`src/rtl/texture_block_fetch.sv`:
```
// texture_block_fetch
// Fetches one 4x4 RGB565 texel block (16 words) from texture memory as a
// single 16-beat burst and presents it as a 256-bit block word together with
// the tag of the request that produced it. One block in flight at a time;
// the assembled block is held until the consumer accepts it.
module texture_block_fetch #(
    parameter int ADDR_W = 24,
    parameter int TAG_W  = 8
) (
    input  logic              clk,
    input  logic              rst_n,
    input  logic              req_valid,
    output logic              req_ready,
    input  logic [ADDR_W-1:0] req_addr,
    input  logic [TAG_W-1:0]  req_tag,
    output logic              mem_req,
    output logic [ADDR_W-1:0] mem_addr,
    input  logic              mem_ack,
    input  logic              mem_rvalid,
    input  logic [15:0]       mem_rdata,
    output logic              block_valid,
    input  logic              block_ready,
    output logic [255:0]      block_data,
    output logic [TAG_W-1:0]  block_tag,
    output logic              busy
);

    typedef enum logic [1:0] {
        IDLE    = 2'd0,
        ISSUE   = 2'd1,
        COLLECT = 2'd2,
        DONE    = 2'd3
    } state_t;

    state_t            state_reg;
    state_t            state_next;
    logic [ADDR_W-1:0] base_reg;
    logic [TAG_W-1:0]  tag_reg;
    logic [3:0]        cnt_reg;
    logic [15:0]       texel_reg [16];

    logic accept;
    logic beat;
    logic last_beat;

    // The block base is always 16-word aligned, so the low address bits of
    // the request carry no information and are dropped here.
    logic unused_addr_bits;
    assign unused_addr_bits = &{1'b0, req_addr[3:0]};

    assign accept    = (state_reg == IDLE) && req_valid;
    // Beats only count while collecting; anything arriving elsewhere is stray.
    assign beat      = (state_reg == COLLECT) && mem_rvalid;
    assign last_beat = beat && (cnt_reg == 4'd15);

    // State register
    always_ff @(posedge clk or negedge rst_n) begin
        if (!rst_n) begin
            state_reg <= IDLE;
        end else begin
            state_reg <= state_next;
        end
    end

    // Next-state decode
    always_comb begin
        state_next = state_reg;
        unique case (state_reg)
            IDLE: begin
                if (req_valid) begin
                    state_next = ISSUE;
                end
            end
            ISSUE: begin
                if (mem_ack) begin
                    state_next = COLLECT;
                end
            end
            COLLECT: begin
                if (last_beat) begin
                    state_next = DONE;
                end
            end
            DONE: begin
                if (block_ready) begin
                    state_next = IDLE;
                end
            end
            default: begin
                state_next = IDLE;
            end
        endcase
    end

    // Capture aligned base address and tag when a request is accepted
    always_ff @(posedge clk or negedge rst_n) begin
        if (!rst_n) begin
            base_reg <= '0;
            tag_reg  <= '0;
        end else if (accept) begin
            base_reg <= {req_addr[ADDR_W-1:4], 4'b0000};
            tag_reg  <= req_tag;
        end
    end

    // Beat counter: cleared when the burst is granted, steps per valid beat
    always_ff @(posedge clk or negedge rst_n) begin
        if (!rst_n) begin
            cnt_reg <= 4'd0;
        end else if ((state_reg == ISSUE) && mem_ack) begin
            cnt_reg <= 4'd0;
        end else if (beat) begin
            cnt_reg <= cnt_reg + 4'd1;
        end
    end

    // One 16-bit lane register per texel; lane gi loads on the beat whose
    // count matches its index, so the block assembles in row-major order.
    generate
        for (genvar gi = 0; gi < 16; gi++) begin : g_lane
            // Load texel gi from its beat
            always_ff @(posedge clk or negedge rst_n) begin
                if (!rst_n) begin
                    texel_reg[gi] <= 16'h0000;
                end else if (beat && (cnt_reg == 4'(gi))) begin
                    texel_reg[gi] <= mem_rdata;
                end
            end

            assign block_data[16*gi +: 16] = texel_reg[gi];
        end
    endgenerate

    // All handshake outputs decode directly from the state register, so no
    // input reaches an output combinationally.
    assign req_ready   = (state_reg == IDLE);
    assign mem_req     = (state_reg == ISSUE);
    assign mem_addr    = base_reg;
    assign block_valid = (state_reg == DONE);
    assign block_tag   = tag_reg;
    assign busy        = (state_reg != IDLE);

endmodule

```
`config.mk`:
```
export PLATFORM = asap7
export DESIGN_NAME = texture_block_fetch
export DESIGN_NICKNAME = d
export VERILOG_FILES = /design/src/rtl/texture_block_fetch.sv
export SDC_FILE = /design/constraint.sdc
export NUM_CORES = 1
export LEC_CHECK = 0
export BUFFER_PORTS_ARGS = -buffer_cell BUFx3_ASAP7_75t_R
export CAP_MARGIN = 10
export CORE_MARGIN = 1.5
export CORE_UTILIZATION = 59
export CORNER = WC
export CTS_CLUSTER_DIAMETER = 25
export DETAILED_ROUTE_END_ITERATION = 7
export HOLD_SLACK_MARGIN = 15.0
export PLACE_DENSITY = 0.84
export SYNTH_ARGS = -nofsm -noshare
export SYNTH_HDL_FRONTEND = slang
export SYNTH_SLANG_ARGS = --single-unit
```
`constraint.sdc`:
```
# times in ps, capacitances in fF
create_clock -name clk -period 690 [get_ports clk]
set_input_delay 69 -clock clk [delete_from_list [all_inputs] [get_ports clk]]
set_output_delay 69 -clock clk [all_outputs]
set_load 1 [all_outputs]
```
After elaboration in Yosys (flattened, before gate mapping)
Index checks and enable logic that the tools add are counted.
- add/subtract/negate cells: 1
- muxes and demuxes: 7
- reductions and logical operators: 24
- equal/unequal tests: 22
- operators with widths (kind ; number):
    == test 4 bit (second input constant) ; 8
    logical AND 1 bit ; 19
    == test 4 x 3 -> 1 bit (second input constant) ; 4
    == test 4 x 2 -> 1 bit (second input constant) ; 2
    2-to-1 mux 2 bit ; 4
    2-to-1 mux 4 bit ; 2
    one-hot mux 2 bit (4 select lines) ; 1
    adder 4 x 1 -> 4 bit (second input constant) ; 1
    == test 2 bit (second input constant) ; 2
    == test 4 x 1 -> 1 bit (second input constant) ; 1
    zero test 4 bit ; 1
    inequality test 2 x 1 -> 1 bit (second input constant) ; 2
    inequality test 2 bit (second input constant) ; 2
    AND reduction 4 bit ; 1
    nonzero test 2 bit ; 2
    == test 2 x 1 -> 1 bit (second input constant) ; 1
    zero test 2 bit ; 1
- bits of input ports: 54
- output and inout port bits: 292
- flip-flop bits (word level): 290
- word-level logic and storage cells: 74

Depth between registers and ports, before layout
- word-level depth: 5
- mapped depth: 8
- mapped depth without buffers: 4

Least setup slack after synthesis
No wires, ideal clock.
- path type: register to register
- from: reg cnt_reg[1]
- to: reg texel_reg, in the netlist block_data[242]
- data arrival time: 372.6 ps
- data required time: 655.9 ps
- setup slack: 283.3 ps
- buffers on the path: 4
- cell stages (with the launch flop): 9
- library setup time: 34.1 ps
- path through: DFFASRHQNx1 > BUFx6f > OR2x2 > BUFx6f > OR4x1 > BUFx6f > BUFx12f > NAND2x1 > OA21x2
- word-level cells in the longest chain between the ends: 2
- RTL lines (element ; RTL line ; source):
    start, declared ; 39 ; logic [3:0] cnt_reg;
    start signal, assigned ; 113 ; cnt_reg <= cnt_reg + 4'd1;
    == test 4 bit ; 125 ; end else if (beat && (cnt_reg == 4'(gi))) begin
    logical AND 1 bit ; 125 ;
    end signal, assigned by index ; 126 ; texel_reg[gi] <= mem_rdata;
    end, declared ; 40 ; logic [15:0] texel_reg [16];
No other way between the ends.
A chain may end at the register's enable or synchronous reset.

Worst setup path in the final report
- from: reg state_reg[1]
- to: reg texel_reg, in the netlist block_data[149]
- word-level cells in the longest chain between the ends: 3
- RTL lines (element ; RTL line ; source):
    start, declared ; 35 ; state_t state_reg;
    start signal, assigned ; 61 ; state_reg <= state_next;
    == test 2 bit ; 53 ; assign beat = (state_reg == COLLECT) && mem_rvalid;
    logical AND 1 bit ; 53 ;
    logical AND 1 bit ; 125 ;
No other way between the ends.

==> impl_metrics.yaml <==
run:
  maxCapViolCount: 0
clock_network:
  clockRootBuffer: "BUFx4"
  clock_path_buffers: 3
  path_clk_slew_ps: 23
  cts_max_level: 2
  numCtsBuffers: 36
  cts_tree: "built"
  cts_sinks: 290
  clock_latency_ps: 135
die:
  start_util_pct: 60.2
  dieArea_um2: 436
  die_h_um: 20.9
  die_x_um: 20.9
  rows: 65
  coreArea_um2: 314
  pin_count: 346
synth:
  synth_area_leaders: "DFFASRHQNx1 58%, OA21x2 7.8%, INVx1 6.8%, AO21x1 6.6%, AND3x1 4.7%"
  seq_area_frac_synth_pct: 58.2
  yosysUniqueCellTypes: 30
  synth_top_area_cell: "DFFASRHQNx1"
  synth_cells: 1304
  postSynthAreaPerCell_um2: 0.145
  synth_top_area_share_pct: 58.2
  ys.warnings.count: 1
  ys_seq_elements: 290
  syn-cell-area_um2: 189
global_route:
  gr-total-overflow: 0
  grtUsageTotal_pct: 13.7
  grt_pass1_vias: 13277
  grt_max_degree: 78
  grt_pass1_wl_um: 7540
timing:
  rsz0062_at_grt: "false"
  max_slew_margin_pct: 28.8
  fin_worst_skew_ps: 8.71
  final_max_slew_viol_count: 0
  fin_tns_setup_ps: 0
  final_hold_viol_count: 0
  setup_violations: 0
  period_needed_ps: 582
  worst_pin_slew_ps: 228
  fmax_mhz: 1720
  fin_crit_sh_pct: 84.4
routing:
  avgRoutedWirePerCell_um: 2.38
  drtAntennaViolNets: 0
  vias_per_cell: 6.82
  detail_route.first_pass.iterations: 4
  vias: 14511
  drcViolationCount: 0
  drt_iter0_drc: 416
  finalWirelength_um: 5070
pwr:
  peakVddDrop_mv: 2.40
  leakagePower_nw: 2550
  power.density_nw_per_um2: 7330
placement:
  dp_hpwl_um: 3390
  place.gp.congestion: 0.582
  port_buffers: 337
  place_inst: 1986
worst_setup_path:
  critPathCaptureType: "flop"
  crit_path_max_incr_delay_ps: 141
  cp_max_fo: 30
  worstPathRequired_ps: 790
  crit_arrival_ps: 683
  critical_path_class: "flop to flop"
  critPathSlowestCell: "OR4x2"
  cp_cell_sequence: "BUFx2, OR4x2, NOR2x1, OA21x2"
  crit_path_start_kind: "flop"
outcome:
  status: "finished, final reports clean"
finish:
  area_growth_pct: 28.6
  largest_register_ffs: 256
  num_antenna_cells: 0
  final_common_cell: "BUFx3"
  final_cell_mix: "339 x BUFx3, 292 x INVx1, 290 x DFFASRHQNx1, 290 x TIEHIx1, 144 x OA21x2"
  drive_above_1_share_pct: 34.4
  num-nets-final: 2031
  fin_cells: 2128
hold_path:
  hp-class: "input pin to asynchronous set/reset pin"
[cell type report]
class | instances | area, µm²
Sequential cell | 290 | 110
Fill cell | 1544 | 70.7
Multi-Input combinational cell | 622 | 57.2
Timing Repair Buffer | 440 | 37.4
Tie cell | 294 | 12.9
Inverter | 293 | 12.8
Clock buffer | 59 | 9.00
Tap cell | 130 | 3.79
[metal layers]
metal | vias up | GRT usage [%] | wire [µm]
M5 | 2 | 3.78 | 261
M4 | 298 | 5.52 | 815
M3 | 1436 | 28.6 | 2500
M7 | - | 0 | 3
M6 | 2 | 0 | 0
M2 | 7696 | 29.5 | 1490
M1 | 5077 | - | -
[worst max-delay path, delay by kind of cell (launching register included)]
| kind | cells | cell delay [ps] |
|---|---|---|
| AOI/OAI and AO/OA | 1 | 66 |
| DFF | 1 | 131 |
| and+or+nand+nor | 2 | 270 |
| buffers and inverters | 1 | 75 |
[Yosys cell counts]
library cell,instances
INVx1,292
DFFASRHQNx1,290
OA21x2,144
AO21x1,143
AND3x1,102
NAND2x1,89
BUFx2,69
OR3x1,66
AND2x2,34
NOR2x1,22
BUFx3,13
BUFx6f,6
BUFx12f,5
BUFx4f,4
OR4x1,4
OA211x2,3
OAI21x1,3
OR2x2,2
OR5x1,2
AND2x4,1
AND4x2,1
AOI21x1,1
AOI22x1,1
INVx2,1
NAND2x2,1
NAND3x1,1
NOR2x2,1
OR4x2,1
TIEHIx1,1
TIELOx1,1
[where the power goes]
part           switching (mW)  internal, mW  leakage (nW)  total [mW]
logic                   0.344         0.412          1700       0.758
clock network           0.134         0.190           165       0.324
registers              0.0834         0.615           684       0.699
total                   0.561          1.22          2550        1.78
[cell families (layout without fill, tap and decap cells)]
kind of cell | Yosys count | after routing | synth area share (%)
and+or+nand+nor | 327 | 327 | 15.4
DFF | 290 | 290 | 58.2
other | 2 | 294 | 0.0463
AOI/OAI and AO/OA | 295 | 295 | 14.9
buffers and inverters | 390 | 792 | 11.5
[worst paths after layout]
path / startpoint / endpoint / slack (ps) / cells after the start
setup / recovery: state_reg[1] / block_data[149] / 108 / 4
hold / removal: rst_n / block_data[1] / 27 / 4
setup reg to reg: state_reg[1] / block_data[149] / 108 / 4
hold reg to reg: block_data[3] / block_data[3] / 103 / 2
max in group asynchronous: rst_n / block_data[105] / 569 / 4
min in group clk: mem_rdata[13] / block_data[205] / 27 / 3
[timing repair]
action / in CTS / in global routing
hold endpoints to repair: 246 / 2
endpoints found under the setup margin: 0 / 0
hold buffers: 82 / 1
setup buffers: 0 / 0
[per-stage QoR]
stage / setup slack, ps / cell area [µm²] / power, mW / hold slack (ps) / utilization [%]
2_1_floorplan: 283 / 202 / 1.13 / 40.8 / -
3_3_place_gp: 125 / 228 / 1.44 / 85.1 / 72.6
3_5_place_dp: 117 / 228 / 1.45 / 85.3 / 72.6
4_1_cts: 114 / 243 / 1.78 / 16.2 / 77.4
5_1_grt: 97.5 / 243 / 1.84 / 18.2 / 77.5
6_report: 108 / 243 / 1.78 / 26.6 / 77.5
Power figures use the tool's default switching activity.
